--- src/rtl/adc_stream_framer_pkg.sv ---
// Shared types and helpers for the ADC sample framer: FSM state encoding,
// bytes-per-sample sizing and the default frame marker.
package adc_stream_pkg;

  typedef enum logic [1:0] {
    IDLE = 2'd0,
    LOAD = 2'd1,
    SEND = 2'd2,
    WAIT = 2'd3
  } state_e;

  localparam logic [7:0] DEF_SYNC = 8'hA5;

  function automatic int bytes_per_sample(input int w);
    return (w + 7) / 8;
  endfunction

endpackage

--- src/rtl/adc_stream_framer_sync_fifo.sv ---
// Synchronous FIFO with registered read data (valid the cycle after rd_en_i).
// Pointers carry one extra MSB so full and empty can be told apart.
module sync_fifo #(
  parameter int WIDTH = 8,
  parameter int DEPTH = 16,
  localparam int AW = $clog2(DEPTH)
) (
  input  logic             clk,
  input  logic             rst,
  input  logic             wr_en_i,
  input  logic [WIDTH-1:0] wdata_i,
  input  logic             rd_en_i,
  output logic [WIDTH-1:0] rdata_o,
  output logic             full_o,
  output logic             empty_o,
  output logic [AW:0]      level_o
);

  logic [WIDTH-1:0] mem_q [DEPTH];
  logic [AW:0]      wr_ptr_q;
  logic [AW:0]      rd_ptr_q;
  logic [WIDTH-1:0] rdata_q;
  logic             do_wr;
  logic             do_rd;

  assign empty_o = (wr_ptr_q == rd_ptr_q);
  assign full_o  = (wr_ptr_q[AW] != rd_ptr_q[AW]) &&
                   (wr_ptr_q[AW-1:0] == rd_ptr_q[AW-1:0]);
  assign level_o = wr_ptr_q - rd_ptr_q;
  assign rdata_o = rdata_q;

  assign do_rd = rd_en_i && !empty_o;
  // A push into a full FIFO is still taken when a pop frees a slot this cycle.
  assign do_wr = wr_en_i && (!full_o || do_rd);

  always_ff @(posedge clk) begin
    if (do_wr) begin
      mem_q[wr_ptr_q[AW-1:0]] <= wdata_i;
    end
  end

  always_ff @(posedge clk) begin
    if (rst) begin
      wr_ptr_q <= '0;
      rd_ptr_q <= '0;
      rdata_q  <= '0;
    end else begin
      if (do_wr) begin
        wr_ptr_q <= wr_ptr_q + 1'b1;
      end
      if (do_rd) begin
        rd_ptr_q <= rd_ptr_q + 1'b1;
        rdata_q  <= mem_q[rd_ptr_q[AW-1:0]];
      end
    end
  end

endmodule

--- src/rtl/adc_stream_framer.sv ---
// Buffers tagged ADC samples and serialises each one to a byte UART, either
// as raw data bytes or as a SYNC/CH/DATA/XOR-checksum frame.
module adc_stream_framer
  import adc_stream_pkg::*;
#(
  parameter int         DATA_W     = 12,
  parameter int         NUM_CH     = 8,
  parameter int         FIFO_DEPTH = 16,
  parameter logic [7:0] SYNC_BYTE  = DEF_SYNC,
  localparam int        CH_W       = $clog2(NUM_CH),
  localparam int        LW         = $clog2(FIFO_DEPTH) + 1
) (
  input  logic              clk,
  input  logic              rst,
  input  logic              s_strobe,
  input  logic [DATA_W-1:0] s_data,
  input  logic [CH_W-1:0]   s_ch,
  input  logic              frame_mode,
  output logic              uart_en_send,
  output logic [7:0]        uart_data,
  input  logic              uart_tx_done,
  output logic [LW-1:0]     fifo_level,
  output logic [7:0]        overflow_cnt,
  output logic              busy,
  output state_e            dbg_state_o
);

  localparam int NB = bytes_per_sample(DATA_W);
  localparam int EW = CH_W + DATA_W;

  // UART handshake: uart_en_send is a one-cycle pulse with uart_data valid in
  // that same cycle; the UART answers with a one-cycle uart_tx_done pulse, and
  // only one byte is ever outstanding, so tx_done is only honoured in WAIT.

  state_e          state_q, state_d;
  logic [2:0]      idx_q, idx_d;
  logic            mode_q;
  logic [NB*8-1:0] data_q;
  logic [7:0]      chb_q;
  logic [7:0]      cs_q;
  logic [7:0]      ovf_q;

  logic            pop;
  logic            fifo_full;
  logic            fifo_empty;
  logic [EW-1:0]   fifo_rdata;
  logic [NB*8-1:0] ld_ext;
  logic [7:0]      ld_chb;
  logic [7:0]      ld_cs;
  logic [2:0]      last_idx;
  logic [7:0]      tx_byte;

  sync_fifo #(
    .WIDTH (EW),
    .DEPTH (FIFO_DEPTH)
  ) u_fifo (
    .clk     (clk),
    .rst     (rst),
    .wr_en_i (s_strobe),
    .wdata_i ({s_ch, s_data}),
    .rd_en_i (pop),
    .rdata_o (fifo_rdata),
    .full_o  (fifo_full),
    .empty_o (fifo_empty),
    .level_o (fifo_level)
  );

  always_comb begin
    ld_ext             = '0;
    ld_ext[DATA_W-1:0] = fifo_rdata[DATA_W-1:0];
    ld_chb             = 8'(fifo_rdata[DATA_W +: CH_W]);
    ld_cs              = ld_chb;
    for (int k = 0; k < NB; k++) begin
      ld_cs = ld_cs ^ ld_ext[k*8 +: 8];
    end
  end

  assign last_idx = mode_q ? 3'(NB + 2) : 3'(NB - 1);

  // Framed order is SYNC, CHB, data MSB byte first, checksum; raw is data only.
  always_comb begin
    tx_byte = 8'h00;
    if (mode_q) begin
      if (idx_q == 3'd0) begin
        tx_byte = SYNC_BYTE;
      end else if (idx_q == 3'd1) begin
        tx_byte = chb_q;
      end else if (idx_q == last_idx) begin
        tx_byte = cs_q;
      end else begin
        for (int k = 0; k < NB; k++) begin
          if (idx_q == 3'(NB + 1 - k)) tx_byte = data_q[k*8 +: 8];
        end
      end
    end else begin
      for (int k = 0; k < NB; k++) begin
        if (idx_q == 3'(NB - 1 - k)) tx_byte = data_q[k*8 +: 8];
      end
    end
  end

  always_comb begin
    state_d      = state_q;
    idx_d        = idx_q;
    pop          = 1'b0;
    uart_en_send = 1'b0;
    case (state_q)
      IDLE: begin
        if (!fifo_empty) begin
          pop     = 1'b1;
          state_d = LOAD;
        end
      end
      LOAD: begin
        idx_d   = 3'd0;
        state_d = SEND;
      end
      SEND: begin
        uart_en_send = 1'b1;
        state_d      = WAIT;
      end
      WAIT: begin
        if (uart_tx_done) begin
          if (idx_q == last_idx) begin
            state_d = IDLE;
          end else begin
            idx_d   = idx_q + 3'd1;
            state_d = SEND;
          end
        end
      end
      default: state_d = IDLE;
    endcase
  end

  always_ff @(posedge clk) begin
    if (rst) begin
      state_q <= IDLE;
      idx_q   <= 3'd0;
      mode_q  <= 1'b0;
      data_q  <= '0;
      chb_q   <= 8'h00;
      cs_q    <= 8'h00;
      ovf_q   <= 8'h00;
    end else begin
      state_q <= state_d;
      idx_q   <= idx_d;
      // Mode is sampled once per sample so mid-frame toggles cannot tear a frame.
      if (state_q == LOAD) begin
        mode_q <= frame_mode;
        data_q <= ld_ext;
        chb_q  <= ld_chb;
        cs_q   <= ld_cs;
      end
      if (s_strobe && fifo_full && !pop && (ovf_q != 8'hFF)) begin
        ovf_q <= ovf_q + 8'd1;
      end
    end
  end

  assign uart_data    = (state_q == SEND) ? tx_byte : 8'h00;
  assign overflow_cnt = ovf_q;
  assign busy         = (state_q != IDLE);
  assign dbg_state_o  = state_q;

endmodule

--- config.mk ---
export PLATFORM = asap7
export DESIGN_NAME = adc_stream_framer
export DESIGN_NICKNAME = d
export VERILOG_FILES = /design/src/rtl/adc_stream_framer_pkg.sv /design/src/rtl/adc_stream_framer_sync_fifo.sv /design/src/rtl/adc_stream_framer.sv
export SDC_FILE = /design/constraint.sdc
export NUM_CORES = 1
export LEC_CHECK = 0
export ABC_AREA = 1
export BUFFER_PORTS_ARGS = -buffer_cell BUFx2_ASAP7_75t_R
export CORE_MARGIN = 1.5
export CORE_UTILIZATION = 57
export CORNER = WC
export DETAILED_ROUTE_END_ITERATION = 8
export PLACE_DENSITY = 0.89
export SLEW_MARGIN = 5
export SYNTH_ARGS = -nofsm -noshare
export SYNTH_HDL_FRONTEND = slang
export SYNTH_SLANG_ARGS = --single-unit
--- constraint.sdc ---
# times in ps, capacitances in fF
create_clock -name clk -period 435 [get_ports clk]
set_input_delay 43.5 -clock clk [delete_from_list [all_inputs] [get_ports clk]]
set_output_delay 43.5 -clock clk [all_outputs]
set_load 2 [all_outputs]
* After elaboration in Yosys (flattened, before gate mapping) *
Memory sizes are Yosys's and may differ from the RTL's. A register that Yosys moved wholly into a read port is not among the register bits.
Cells that the tools add are included.

word-level totals
  latch bits = 0
  register bits = 47
  bits in writable memories = 240
  memories kept = 1
  output and inout bits = 25
  ROM bits = 0

memory list
  memory        depth  bits a word  rd ports  clocked after Yosys merged registers in  wr ports  line                               RTL
  u_fifo.mem_q  16     15           1         1                                        1         adc_stream_framer_sync_fifo.sv:19  logic [WIDTH-1:0] mem_q [DEPTH];

cells by class
  multipliers = 0
  equal/unequal tests = 14
  divide/modulo/power cells = 0
  add/sub/neg operators = 5
  mux-type cells = 22
  reduce and logical (&&, ||, !) cells = 16
  shift-type cells = 0
  bitwise gates (word level) = 2
  order comparisons = 0

operator list
  cell                                           number
  two-way mux 8 bit                              9
  adder 5 x 1 -> 5 bit, second input constant    2
  two-way mux 3 bit                              3
  adder 8 x 1 -> 8 bit, second input constant    1
  != test 8 bit, second input constant           1
  case mux 2 bit (4 select lines)                1
  XOR 3 x 8 -> 8 bit                             1
  XOR 8 x 4 -> 8 bit                             1
  == test 3 x 2 -> 1 bit, second input constant  2
  logical AND 1 bit                              6
  two-way mux 2 bit                              3
  != test 2 bit, second input constant           3
  case mux 3 bit (2 select lines)                1
  == test 5 bit                                  1
  two-way mux 1 bit                              5
  subtractor 5 bit                               1
  == test 2 bit, second input constant           2
  == test 4 bit                                  1
  nonzero test 2 bit                             2
  adder 3 x 1 -> 3 bit, second input constant    1
  == test 3 x 1 -> 1 bit, second input constant  1
  == test 3 bit                                  1
  logical NOT 1 bit                              3
  logical NOT 3 bit                              1
  other kinds (6)                                6

* Depth between registers and ports, before layout *
Gate-level depths: netlist of the first run.

  depth in word-level cells = 8
  depth in mapped cells = 10
  depth with buffers taken out = 9

* Hierarchy *
Synthesis of the first run repeated with hierarchy kept, for this count alone.

second synthesis, totals
  cells, all modules = 1,900
  area total of the unflattened synthesis = 240.118 um2

by module, submodules not included
  module             area an instance (um2)  cells an instance  times used  seq. area each (um2)
  sync_fifo          209.179                 1,643              1           77.274
  adc_stream_framer  30.939                  257                1           9.623

* Least setup slack after synthesis of the first run *
OpenSTA, ideal clock, no wires.

  path kind = register to register
  start = register u_fifo.wr_ptr_q[1]
  end = memory u_fifo.mem_q[3][10] in the netlist's numbering
  setup slack = -64.5 ps
  clock period less this slack = 499.5 ps
  stages on the path, launching flop included = 11
  setup time = 28.3 ps
  data required time = 406.7 ps
  buffers on the path = 3
  data arrival time = 471.2 ps
  cells stage by stage = DFFHQNx1 > BUFx2 > XNOR2x1 > NAND2x1 > NOR2x1 > AOI21x1 > BUFx4f > NAND2x2 > BUFx3 > NAND2x1 > OA21x2

between the ends
  longest elaborated chain between the ends = 8
  elaborated cells on any way between the ends = 12
  classes of those cells = 2 x eq/ne; 4 x mux; 6 x reduce/logical

ends and longest elaborated chain
  what                                     line                               RTL
  start: declaration                       adc_stream_framer_sync_fifo.sv:20  logic [AW:0] wr_ptr_q;
  start signal: assignment                 adc_stream_framer_sync_fifo.sv:49  wr_ptr_q <= wr_ptr_q + 1'b1;
  == test 5 bit                            adc_stream_framer_sync_fifo.sv:26  assign empty_o = (wr_ptr_q == rd_ptr_q);
  two-way mux 1 bit                        adc_stream_framer.sv:109           if (!fifo_empty) begin
  two-way mux 1 bit                        adc_stream_framer.sv:107           case (state_q)
  logical AND 1 bit                        adc_stream_framer_sync_fifo.sv:32  assign do_rd = rd_en_i && !empty_o;
  logical OR 1 bit                         adc_stream_framer_sync_fifo.sv:34  assign do_wr = wr_en_i && (!full_o || do_rd);
  logical AND 1 bit                        adc_stream_framer_sync_fifo.sv:34
  two-way mux 1 bit                        adc_stream_framer_sync_fifo.sv:37  if (do_wr) begin
  two-way mux 1 bit (implied by the code)  adc_stream_framer_sync_fifo.sv:38  mem_q[wr_ptr_q[AW-1:0]] <= wdata_i;
  end: declaration                         adc_stream_framer_sync_fifo.sv:19

Several ways; a longest one is shown, not always the timed one.

* Final worst setup path of the first run *
  start = register u_fifo.rd_ptr_q[3]
  end = output port fifo_level[4]

between the ends
  longest elaborated chain between the ends = 1

ends and longest elaborated chain
  what                      line                               RTL
  start: declaration        adc_stream_framer_sync_fifo.sv:21  logic [AW:0] rd_ptr_q;
  start signal: assignment  adc_stream_framer_sync_fifo.sv:52  rd_ptr_q <= rd_ptr_q + 1'b1;
  subtractor 5 bit          adc_stream_framer_sync_fifo.sv:29  assign level_o = wr_ptr_q - rd_ptr_q;
  end: declaration          adc_stream_framer.sv:22            output logic [LW-1:0] fifo_level,

No other way between the ends.

==> qor.csv, run 1 <==
metric,value,unit
initial core utilization,58.2,%
GPL Wtd Cong,0.588,
CP Capture Point,fifo_level[4],
PwrDens,8040,nW/um^2
synthesized instance count,1817,
Num CTS Buffers,36,
clk buf depth,3,
overall routing resource usage,11.8,%
fin crit share,124,%
reg2reg path depth,12,
Routed WL,5510,um
Clock Power Share,24.0,%
Synth cell types,34,
final net count,2019,
switching power,688,uW
maximum capacitance violations,0,
grt ovf,0,
first-pass GRT wire length,8170,um
area occupied by multi-input gates,120,sq um
peak supply drop,3.77,mV
fillers,1491,
Synth area leaders,"DFFHQNx1 38%, OAI21x1 21%, OA21x2 6.5%",
die height,23.1,um
DP Wirelength,3440,um
Util after Layout,66.1,%
Final setup viols,288,
"Largest delay share family, worst path",compound AO/OA/AOI/OAI gates,
f_max,1.85,GHz
Vias/cell,7.89,
synth-to-layout area growth,13.5,%
core box area,395,sq um
worst hold slack,6.52,ps
initial drt markers,330,
Die X,23.1,um
post-synthesis sequential area ratio,37.8,%
setup ws final,-105,ps
share of post-route cells with drive strength above 1,29.2,%
Port Buffer Count,44,
vias in the first global route,15600,
failing checks,setup timing,
"area leader, netlist",DFFHQNx1,
M3 routed wirelength,2830,um
most frequently used cell type in the post-synthesis netlist,OAI21x1,
wl on M2,1670,um
R2R Path Start,u_fifo.rd_ptr_q[0]$_SDFFE_PP0P_,
outcome,"complete, but fails checks",
Yosys warning count,1,
Worst Setup Path Type,reg -> out,
Hold Path Class,in -> reg,
wire length on M4,876,um
Rows,73,
synth cell count leaders,"409 x OAI21x1, 298 x DFFHQNx1, 281 x INVx1, 147 x OA21x2, 118 x BUFx2",
crit path max fanout,23,
crit path capture type,output port,
RSZ-0062 raised after global routing,yes,
Tightest Pin Transition,277,ps
Setup Skew,12.0,ps
clk slew on worst S/H paths,25,ps
drt drc,0,
startpoint types,flop,
CP max stage delay,103,ps
CP Cell Sequence,BUFx6f -> AO22x1 -> AO21x1 -> OA21x2 -> XOR2x2 -> BUFx6f,
CTS Sinks,298,
crit path from,u_fifo.rd_ptr_q[3]$_SDFFE_PP0P_,
worst-path cell with the longest stage delay,DFFHQNx2,
largest net degree at the start of global routing,45,
Final Max Slew Viols,0,
CP Data Arrival Time,497,ps
WP buf/inv,2,
Antenna Cells,0,
Final min period,540,ps
FF+latch area,87.0,sq um
sw frac,32.8,%
Mapped Area,230,sq um
FF-to-FF setup slack,-79,ps
sequential share of power,40.1,%
Synth Register Bits,298,
via count,17100,
leakage dissipation,3.58,uW
"Net Count, Synth",1839,
"Avg Cell Area, Syn",0.126,sq um
worst-skew pair later-pin latency,142,ps
relative slew slack,13.4,%
critical path data required time,392,ps
Routed Antenna Nets,0,
R2R Path End,u_fifo.mem_q[15][4]$_DFFE_PP_,
top_reg_cell synth,DFFHQNx1,
crit-path most repeated cell,BUFx6f,
min-delay src,rst,
clk root buf,BUFx4,
area share of the largest cell type after synthesis,37.8,%
Die Area,533,sq um
"FFs w/ async S/R, synth",0,%
DR WL/cell,2.54,um
CTS tree,done,
Comb pwr share,35.8,%
CP Depth,6,
H-tree depth,2,
final hold viol count,0,
Cell Int Power,1410,uW
drt pass-1 iters,4,
IO Count,45,
[state kept, by name, summed over array words and instances (netlist names)]
| name | flops |
|---|---|
| u_fifo.wr_ptr_q | 5 |
| cs_q | 7 |
| dbg_state_o | 2 |
| mode_q | 1 |
| idx_q | 3 |
| u_fifo.rd_ptr_q | 5 |
| u_fifo.rdata_o | 15 |
| u_fifo.mem_q | 240 |
| chb_q | 3 |
| data_q | 9 |
| overflow_cnt | 8 |
[worst reg2reg max path, delay by kind of cell, from the launching register on]
kind	cells	stage delay, ps
xor+xnor	1	32
simple gates	4	109
flops	1	111
compound gates	2	44
buf+inv	5	185
[final cells by class]
type | instances | area share (%)
clock inverters | 2 | 0.0559
well taps | 146 | 1.63
repair buffers | 279 | 10.7
inverters | 285 | 4.98
multi-input cells | 1097 | 46.0
flip-flops and latches | 298 | 33.3
clock buffers | 62 | 3.24
[cells by family (layout without fill, tap and decap cells)]
kind of cell,count (synthesis),in the layout,share of synthesized area (%)
xor+xnor,16,16,1.14
buf+inv,431,628,10.7
simple gates,270,279,11.2
fa+ha+maj,2,2,0.178
flops,298,298,37.8
compound gates,800,800,39.0
[power by group through the flow]
stage | registers [uW] | logic, uW | clock network, uW
after CTS | 840 | 735 | 497
after global placement | 860 | 695 | 0
final | 842 | 752 | 504
after global routing | 845 | 779 | 520
after floorplan | 852 | 586 | 0
after detailed placement | 862 | 705 | 0
[routing by layer]
metal	up-vias	share of wire, %	track usage, %
M1	6314	-	-
M2	9124	30	26.0
M3	1509	51	25.5
M4	154	16	3.29
M5	2	2.4	2.01
M6	2	0	0
M7	-	0.018	0
[worst min path at each step]
| stage | slack [ps] | depth (start not counted) | end |
|---|---|---|---|
| 5_1_grt | 4 | 5 | data_q[7]$_SDFFE_PP0P_ |
| 3_5_place_dp | 79 | 1 | chb_q[0]$_SDFFE_PP0P_ |
| 4_1_cts | 0.7 | 4 | u_fifo.mem_q[3][2]$_DFFE_PP_ |
| 3_3_place_gp | 78 | 1 | chb_q[1]$_SDFFE_PP0P_ |
| 6_report | 7 | 5 | cs_q[5]$_SDFFE_PP0P_ |
| 2_1_floorplan | 60 | 2 | u_fifo.mem_q[15][0]$_DFFE_PP_ |
[per-stage QoR]
stage	area, sq um	worst slack [ps]	TNS (ps)	instances	power, uW
after global routing	261	-122	-20394	2169	2140
after CTS	258	-105	-7248	2144	2070
after floorplan	231	-41.6	-7852	1817	1440
after global placement	239	-13.7	-748	1996	1560
final	261	-105	-17339	2169	2100
after detailed placement	239	-15.1	-1468	1996	1570
[cell usage in the layout, fill, tap and decap left out, drive strengths merged, types with 13 or more instances in the layout]
cell type / count
OAI21: 409
BUF: 341
DFFHQN: 298
INV: 287
OA21: 147
NAND2: 132
AO21: 111
NOR2: 87
AOI21: 73
AND3: 26
AND2: 14
AOI211: 13
[repair_timing]
action,CTS,global route
gates cloned,11,10
resized for setup,85,19
endpoints found under the hold margin,63,21
setup endpoints to repair,209,289
pin swaps,31,11
setup buffers,26,9
hold buffers,47,6
Power figures use the tool's default switching activity.
==> run 2: changes to the inputs <==
- ABC_AREA: 1 -> not set
- CORE_UTILIZATION: 57 -> 56
- PLACE_DENSITY: 0.89 -> 0.88
==> run 2 against run 1 <==
Compared with the run above:
- the flow still finishes with violations (setup timing)
- sequential power grew 4.8%
- count of clock-buffer cells in the layout grew 3
- core utilization grew 0.55 points
- combinational power grew 0.8%
- synthesized area shrank 9.5%
- global-route usage grew 0.16 points
- sequential share of layout area grew 2.6 points
- register-to-register slack lost 82 ps
- clock power grew 9.7%
- maximum frequency shrank 9.3%
- setup slack lost 55 ps
- flip-flop and latch count is the same
- largest cell class unchanged
- largest power group unchanged
==> qor.csv, run 2 <==
metric,value,unit,change
top_reg_cell synth,DFFHQNx1,,
Final min period,596,ps,+55.4 ps
CP Data Arrival Time,715,ps,+218 ps
final hold viol count,0,,unchanged
reg2reg path depth,11,,-1
Final setup viols,287,,-0.35%
area post-placement,212,sq um,-11%
hold depth,5,,unchanged
"commonest non-fill, non-tap cell in the layout",NAND2x1,,
post-synthesis sequential area ratio,41.8,%,+4.0 points
area occupied by multi-input gates,105,sq um,-12%
M4 Track Usage GR,3.78,%,+0.48 points
min-delay src,rst,,
crit path max fanout,12,,-48%
fin crit share,137,%,+13 points
Yosys warning count,1,,unchanged
synth-to-layout area growth,16.3,%,
Worst Setup Path Type,reg -> reg,,
drt drc,0,,unchanged
"area leader, netlist",DFFHQNx1,,
RSZ-0062 raised after global routing,yes,,
final non-filler cell area,242,sq um,-7.2%
global routing M3 resource utilization,23.3,%,-2.2 points
core box area,363,sq um,-8.0%
Hold Path Class,in -> reg,,
crit path capture type,flop,,
Antenna Cells,0,,unchanged
most frequently used cell type in the post-synthesis netlist,NAND2x1,,
Synth cell types,33,,-2.9%
PwrDens,9060,nW/um^2,+13%
final net count,1797,,-11%
outcome,"complete, but fails checks",,
Routed Antenna Nets,0,,unchanged
f_max,1.68,GHz,-9.3%
Final Max Slew Viols,0,,unchanged
die height,22.3,um,-3.5%
Rows,70,,-4.1%
Mapped Area,208,sq um,-9.5%
IO Count,45,,unchanged
startpoint types,flop,,
clk slew on worst S/H paths,23,ps,-2 ps
most frequent cells in the layout,"334 x NAND2x1, 294 x DFFHQNx1, 243 x OA21x2",,
hold path endpoint,idx_q[2]$_SDFFE_PP0P_,,
CTS Sinks,298,,unchanged
H-tree depth,2,,unchanged
maximum capacitance violations,0,,unchanged
vias in the first global route,13800,,-11%
Num CTS Buffers,37,,+2.8%
clk buf depth,3,,unchanged
relative slew slack,60.1,%,+47 points
Synth Register Bits,298,,unchanged
leakage dissipation,3.47,uW,-3.2%
R2R Path End,u_fifo.mem_q[7][8]$_DFFE_PP_,,
"Avg Cell Area, Syn",0.128,sq um,+1.5%
grt ovf,0,,unchanged
critical path data required time,554,ps,+163 ps
synth cell count leaders,"367 x NAND2x1, 298 x DFFHQNx1, 243 x OA21x2, 143 x BUFx2, 129 x OA211x2",,
DR WL/cell,2.77,um,+9.1%
Tightest Pin Transition,128,ps,-149 ps
R2R Path Start,u_fifo.rd_ptr_q[0]$_SDFFE_PP0P_,,
Die X,22.3,um,-3.5%
failing checks,setup timing,,
initial drt markers,381,,+15%
overall routing resource usage,11.9,%,+0.16 points
largest net degree at the start of global routing,42,,-6.7%
clk root buf,BUFx4,,
Die Area,496,sq um,-6.9%
worst-skew pair later-pin latency,145,ps,+3 ps
via count,15800,,-7.5%
Routed WL,5380,um,-2.4%
synthesized instance count,1621,,-11%
fillers,1429,,-4.2%
Setup Skew,14.8,ps,+2.77 ps
peak supply drop,3.79,mV,+0.61%
"Net Count, Synth",1643,,-11%
routing usage on M2,27.8,%,+1.9 points
FF-to-FF setup slack,-161,ps,-82 ps
"FFs w/ async S/R, synth",0,%,unchanged
max FFs per register,240,,unchanged
first-pass GRT wire length,7630,um,-6.5%
CTS tree,done,,
pre-CTS setup slack,-73.0,ps,-57.8 ps
Vias/cell,8.15,,+3.4%
Top Usage Layer GRT,M2,,
area share of the largest cell type after synthesis,41.8,%,+4.0 points
DP Wirelength,2880,um,-16%
initial core utilization,57.3,%,-0.94 points
share of post-route cells with drive strength above 1,48.0,%,+19 points
drt pass-1 iters,4,,unchanged
setup ws final,-161,ps,-55.4 ps
GPL Wtd Cong,0.588,,about the same
FF+latch area,87.0,sq um,about the same
Synth area leaders,"DFFHQNx1 42%, NAND2x1 15%, OA21x2 12%",,
Port Buffer Count,44,,unchanged
==> run 2: changes by cell type after synthesis, sizes merged, moves of 38 or more <==
| cell | before | now |
|---|---|---|
| OAI21 | 409 | 8 |
| OA211 | 11 | 129 |
| NOR2 | 87 | 10 |
| AND2 | 14 | 52 |
| AO21 | 111 | 57 |
| AOI21 | 73 | 8 |
| NAND2 | 123 | 368 |
| INV | 285 | 128 |
| OA21 | 147 | 243 |
==> run 2: per-layer routing <==
metal	share of wire [%]	wire length (um)	up-vias
M1	-	-	5688
M3	48	2580	1582
M2	31	1670	8394
M5	3.0	163	2
M7	0.019	1	-
M6	0	0	2
M4	18	965	158
==> run 2: stage by stage <==
step	setup TNS, ps	std cells	hold WS (ps)	util [%]	power (uW)
global route	-33625	1941	2.23	66.6	2240
finish	-32433	1941	7.24	66.6	2190
global placement	-7249	1737	83.4	58.4	1560
detailed placement	-8667	1737	84.4	58.4	1570
floorplan	-6644	1621	60.6	-	1510
CTS	-21021	1912	0.731	65.6	2160
==> run 2: critical path, cell delays in order, from the launching register on <==
cell and delay [ps]:
DFFHQNx3 110, BUFx2 39, BUFx2 29, XOR2x2 50, OR4x2 32, BUFx3 28
OAI21x1 24, BUFx6f 38, OR5x2 113, BUFx6f 51, NAND2x1 22, OA21x2 34
==> run 2: how the worst max path moves through the flow <==
| stage | start | end | slack (ps) |
|---|---|---|---|
| 3_3_place_gp | u_fifo.rd_ptr_q[2]$_SDFFE_PP0P_ | u_fifo.rdata_o[10]$_SDFFE_PP0P_ | -68 |
| 4_1_cts | u_fifo.rd_ptr_q[0]$_SDFFE_PP0P_ | fifo_level[2] | -137 |
| 3_5_place_dp | u_fifo.rd_ptr_q[2]$_SDFFE_PP0P_ | u_fifo.rdata_o[10]$_SDFFE_PP0P_ | -73 |
| 2_1_floorplan | u_fifo.wr_ptr_q[1]$_SDFFE_PP0P_ | overflow_cnt[2]$_SDFFE_PP0P_ | -45 |
| 6_report | u_fifo.rd_ptr_q[0]$_SDFFE_PP0P_ | u_fifo.mem_q[7][8]$_DFFE_PP_ | -161 |
| 5_1_grt | u_fifo.rd_ptr_q[0]$_SDFFE_PP0P_ | fifo_level[2] | -174 |
==> run 2: final cells by class <==
class	count	area share, %
Timing Repair Buffer	281	12.4
Sequential cell	298	35.9
Tap cell	140	1.69
Inverter	128	2.37
Clock buffer	65	4.03
Multi-Input combinational cell	1029	43.5
==> run 2: cells by family (layout without fill, tap and decap cells) <==
kind of cell / Yosys count / after routing / share of synthesized area, %
flops: 298 / 298 / 41.8
buf+inv: 295 / 474 / 8.84
compound gates: 480 / 481 / 25.2
simple gates: 525 / 525 / 22.4
xor+xnor: 19 / 19 / 1.46
fa+ha+maj: 4 / 4 / 0.322
==> run 2: repair_timing <==
action | 4_1_cts | 5_1_grt
hold buffers | 47 | 3
resized for setup | 207 | 51
setup endpoints to repair | 281 | 289
cloned | 28 | 14
setup buffers | 36 | 12
hold endpoints to repair | 253 | 11
pin swaps | 27 | 8
==> run 2: power by group <==
group,leakage (uW),switching (uW),internal [uW]
Combinational,2.33,350,406
Clock,0.178,230,323
Sequential,0.957,77.5,803
Total,3.47,658,1530
==> run 3: changes to the inputs <==
- GPL_TIMING_DRIVEN: not set -> 0
==> run 3 against run 2 <==
Compared with the run above:
- the flow still finishes with violations (setup timing)
- sequential power barely moved
- maximum frequency is 4.0% lower
- count of clock-buffer cells in the layout up 1
- flip-flop and latch count is the same
- combinational power is 18% higher
- non-clock buffer count up 50
- setup slack worse by 25 ps
- worst hold slack improved by 3.8 ps
- design area grew 4.6%
- largest cell class unchanged
- highest routed layer is now M6
==> qor.csv, run 3 (synthesis results as in run 2) <==
metric,value,unit,change
initial core utilization,57.3,%,unchanged
Setup Skew,13.0,ps,-1.78 ps
Worst Setup Path Type,reg -> out,,
Final Max Slew Viols,0,,unchanged
Routed Antenna Nets,0,,unchanged
clk slew on worst S/H paths,23,ps,about the same
CP Data Arrival Time,577,ps,-138 ps
first-pass GRT wire length,7780,um,+1.9%
via count,16200,,+2.6%
GPL Wtd Cong,0.633,,+7.6%
drt drc,0,,unchanged
wl on M2,1740,um,+4.1%
critical path data required time,392,ps,-163 ps
crit path max fanout,10,,-2
Final min period,621,ps,+25.0 ps
Tightest Pin Transition,129,ps,+1.03 ps
fin crit share,143,%,+5.7 points
CP max stage delay,81,ps,-32 ps
most frequent cells in the layout,"298 x DFFHQNx1, 243 x OA21x2, 210 x NAND2x1",,
Routed WL,5830,um,+8.3%
share of post-route cells with drive strength above 1,56.5,%,+8.5 points
overall routing resource usage,12.5,%,+0.53 points
M3 routed wirelength,2910,um,+13%
H-tree depth,2,,unchanged
initial drt markers,433,,+14%
leakage dissipation,3.61,uW,+4.2%
maximum capacitance violations,0,,unchanged
Vias/cell,8.14,,-0.17%
clk buf depth,3,,unchanged
Overall Power,2360,uW,+7.4%
peak supply drop,3.52,mV,-7.1%
core box area,363,sq um,unchanged
PwrDens,9310,nW/um^2,+2.7%
Die Area,496,sq um,unchanged
CP Cell Sequence,BUFx6f -> INVx8 -> BUFx12f -> BUFx12f -> FAx1 -> BUFx3 -> FAx1 -> INVx1 -> BUFx3,,
vias in the first global route,13600,,-1.4%
clk root buf,BUFx4,,
Antenna Cells,0,,unchanged
Rows,70,,unchanged
f_max,1.61,GHz,-4.0%
area post-placement,218,sq um,+2.5%
setup ws final,-186,ps,-25.0 ps
drt pass-1 iters,4,,unchanged
worst-skew pair later-pin latency,154,ps,+9 ps
outcome,"complete, but fails checks",,
crit path capture type,output port,,
setup_tns,-31203,ps,+1230 ps
die height,22.3,um,unchanged
Die X,22.3,um,unchanged
final non-filler cell area,253,sq um,+4.6%
final hold viol count,0,,unchanged
failing checks,setup timing,,
startpoint types,flop,,
Util after Layout,69.7,%,+3.0 points
IO Count,45,,unchanged
max FFs per register,240,,unchanged
"commonest non-fill, non-tap cell in the layout",DFFHQNx1,,
CTS Sinks,298,,unchanged
CTS tree,done,,
Num CTS Buffers,39,,+5.4%
fillers,1421,,-0.56%
worst-path cell with the longest stage delay,DFFHQNx1,,
largest net degree at the start of global routing,12,,-71%
relative slew slack,59.7,%,-0.32 points
Final setup viols,291,,+1.4%
RSZ-0062 raised after global routing,yes,,
DR WL/cell,2.92,um,+5.4%
final net count,1849,,+2.9%
grt ovf,0,,unchanged
DP Wirelength,3670,um,+27%
wire length on M4,967,um,+0.21%
Port Buffer Count,43,,-2.3%
synth-to-layout area growth,21.7,%,
Hold Path Class,in -> reg,,
[run 3: changes by cell type in the layout (fill, tap and decap cells not counted), sizes merged]
cell,delta
BUF,+51
OAI21,-1
NOR2,+1
INV,+2
CKINVDC,+1
[run 3: area by class of cell]
class | instances | area (sq um) | share of cell area [%]
Clock buffer | 66 | 9.93 | 3.92
Tap cell | 140 | 4.08 | 1.61
Multi-Input combinational cell | 1029 | 113 | 44.6
Buffer | 166 | 18.2 | 7.17
Timing Repair Buffer | 165 | 14.9 | 5.89
Inverter | 128 | 5.85 | 2.31
Clock inverter | 3 | 0.539 | 0.213
Sequential cell | 298 | 86.9 | 34.3
[run 3: report_power, final]
part | internal, uW | leakage (uW) | switching (uW)
registers | 802 | 0.954 | 81.3
clock network | 336 | 0.188 | 242
logic | 487 | 2.47 | 404
[run 3: worst paths after layout]
kind / startpoint / endpoint / slack, ps / cells past startpoint
setup / recovery: u_fifo.rd_ptr_q[1]$_SDFFE_PP0P_ / fifo_level[2] / -186 / 9
hold / removal: s_data[2] / u_fifo.mem_q[14][2]$_DFFE_PP_ / 11 / 4
setup reg to reg: u_fifo.rd_ptr_q[0]$_SDFFE_PP0P_ / overflow_cnt[6]$_SDFFE_PP0P_ / -134 / 13
hold reg to reg: overflow_cnt[7]$_SDFFE_PP0P_ / overflow_cnt[7]$_SDFFE_PP0P_ / 85 / 1
[run 3: metal layers]
metal / up-vias / global-route usage, % / share of wire, %
M7: - / 0 / 0
M6: 0 / 0 / 0.22
M5: 10 / 2.53 / 3.4
M4: 186 / 4.01 / 17
M3: 1531 / 25.6 / 50
M2: 8719 / 28.3 / 30
M1: 5793 / - / -
[run 3: worst max-delay path, delay by kind of cell (launching register included)]
family     cells  cell delay [ps]
buf+inv        7              210
fa+ha+maj      2              125
flops          1               81
[run 3: what timing repair did]
action	in CTS	in global routing
resized for setup	95	279
setup buffers	16	25
endpoints found under the hold margin	102	14
hold buffers	37	7
pin swaps	19	31
setup endpoints to repair	283	296
gates cloned	6	32
[run 3: metrics by stage]
step                      std cells  hold slack (ps)  setup slack, ps
after CTS                      1932           0.0585             -176
after global placement         1804             83.6            -90.1
after global routing           1995            0.678             -204
after floorplan                1621             60.6            -44.5
final                          1995             11.0             -186
after detailed placement       1804             84.4            -95.9
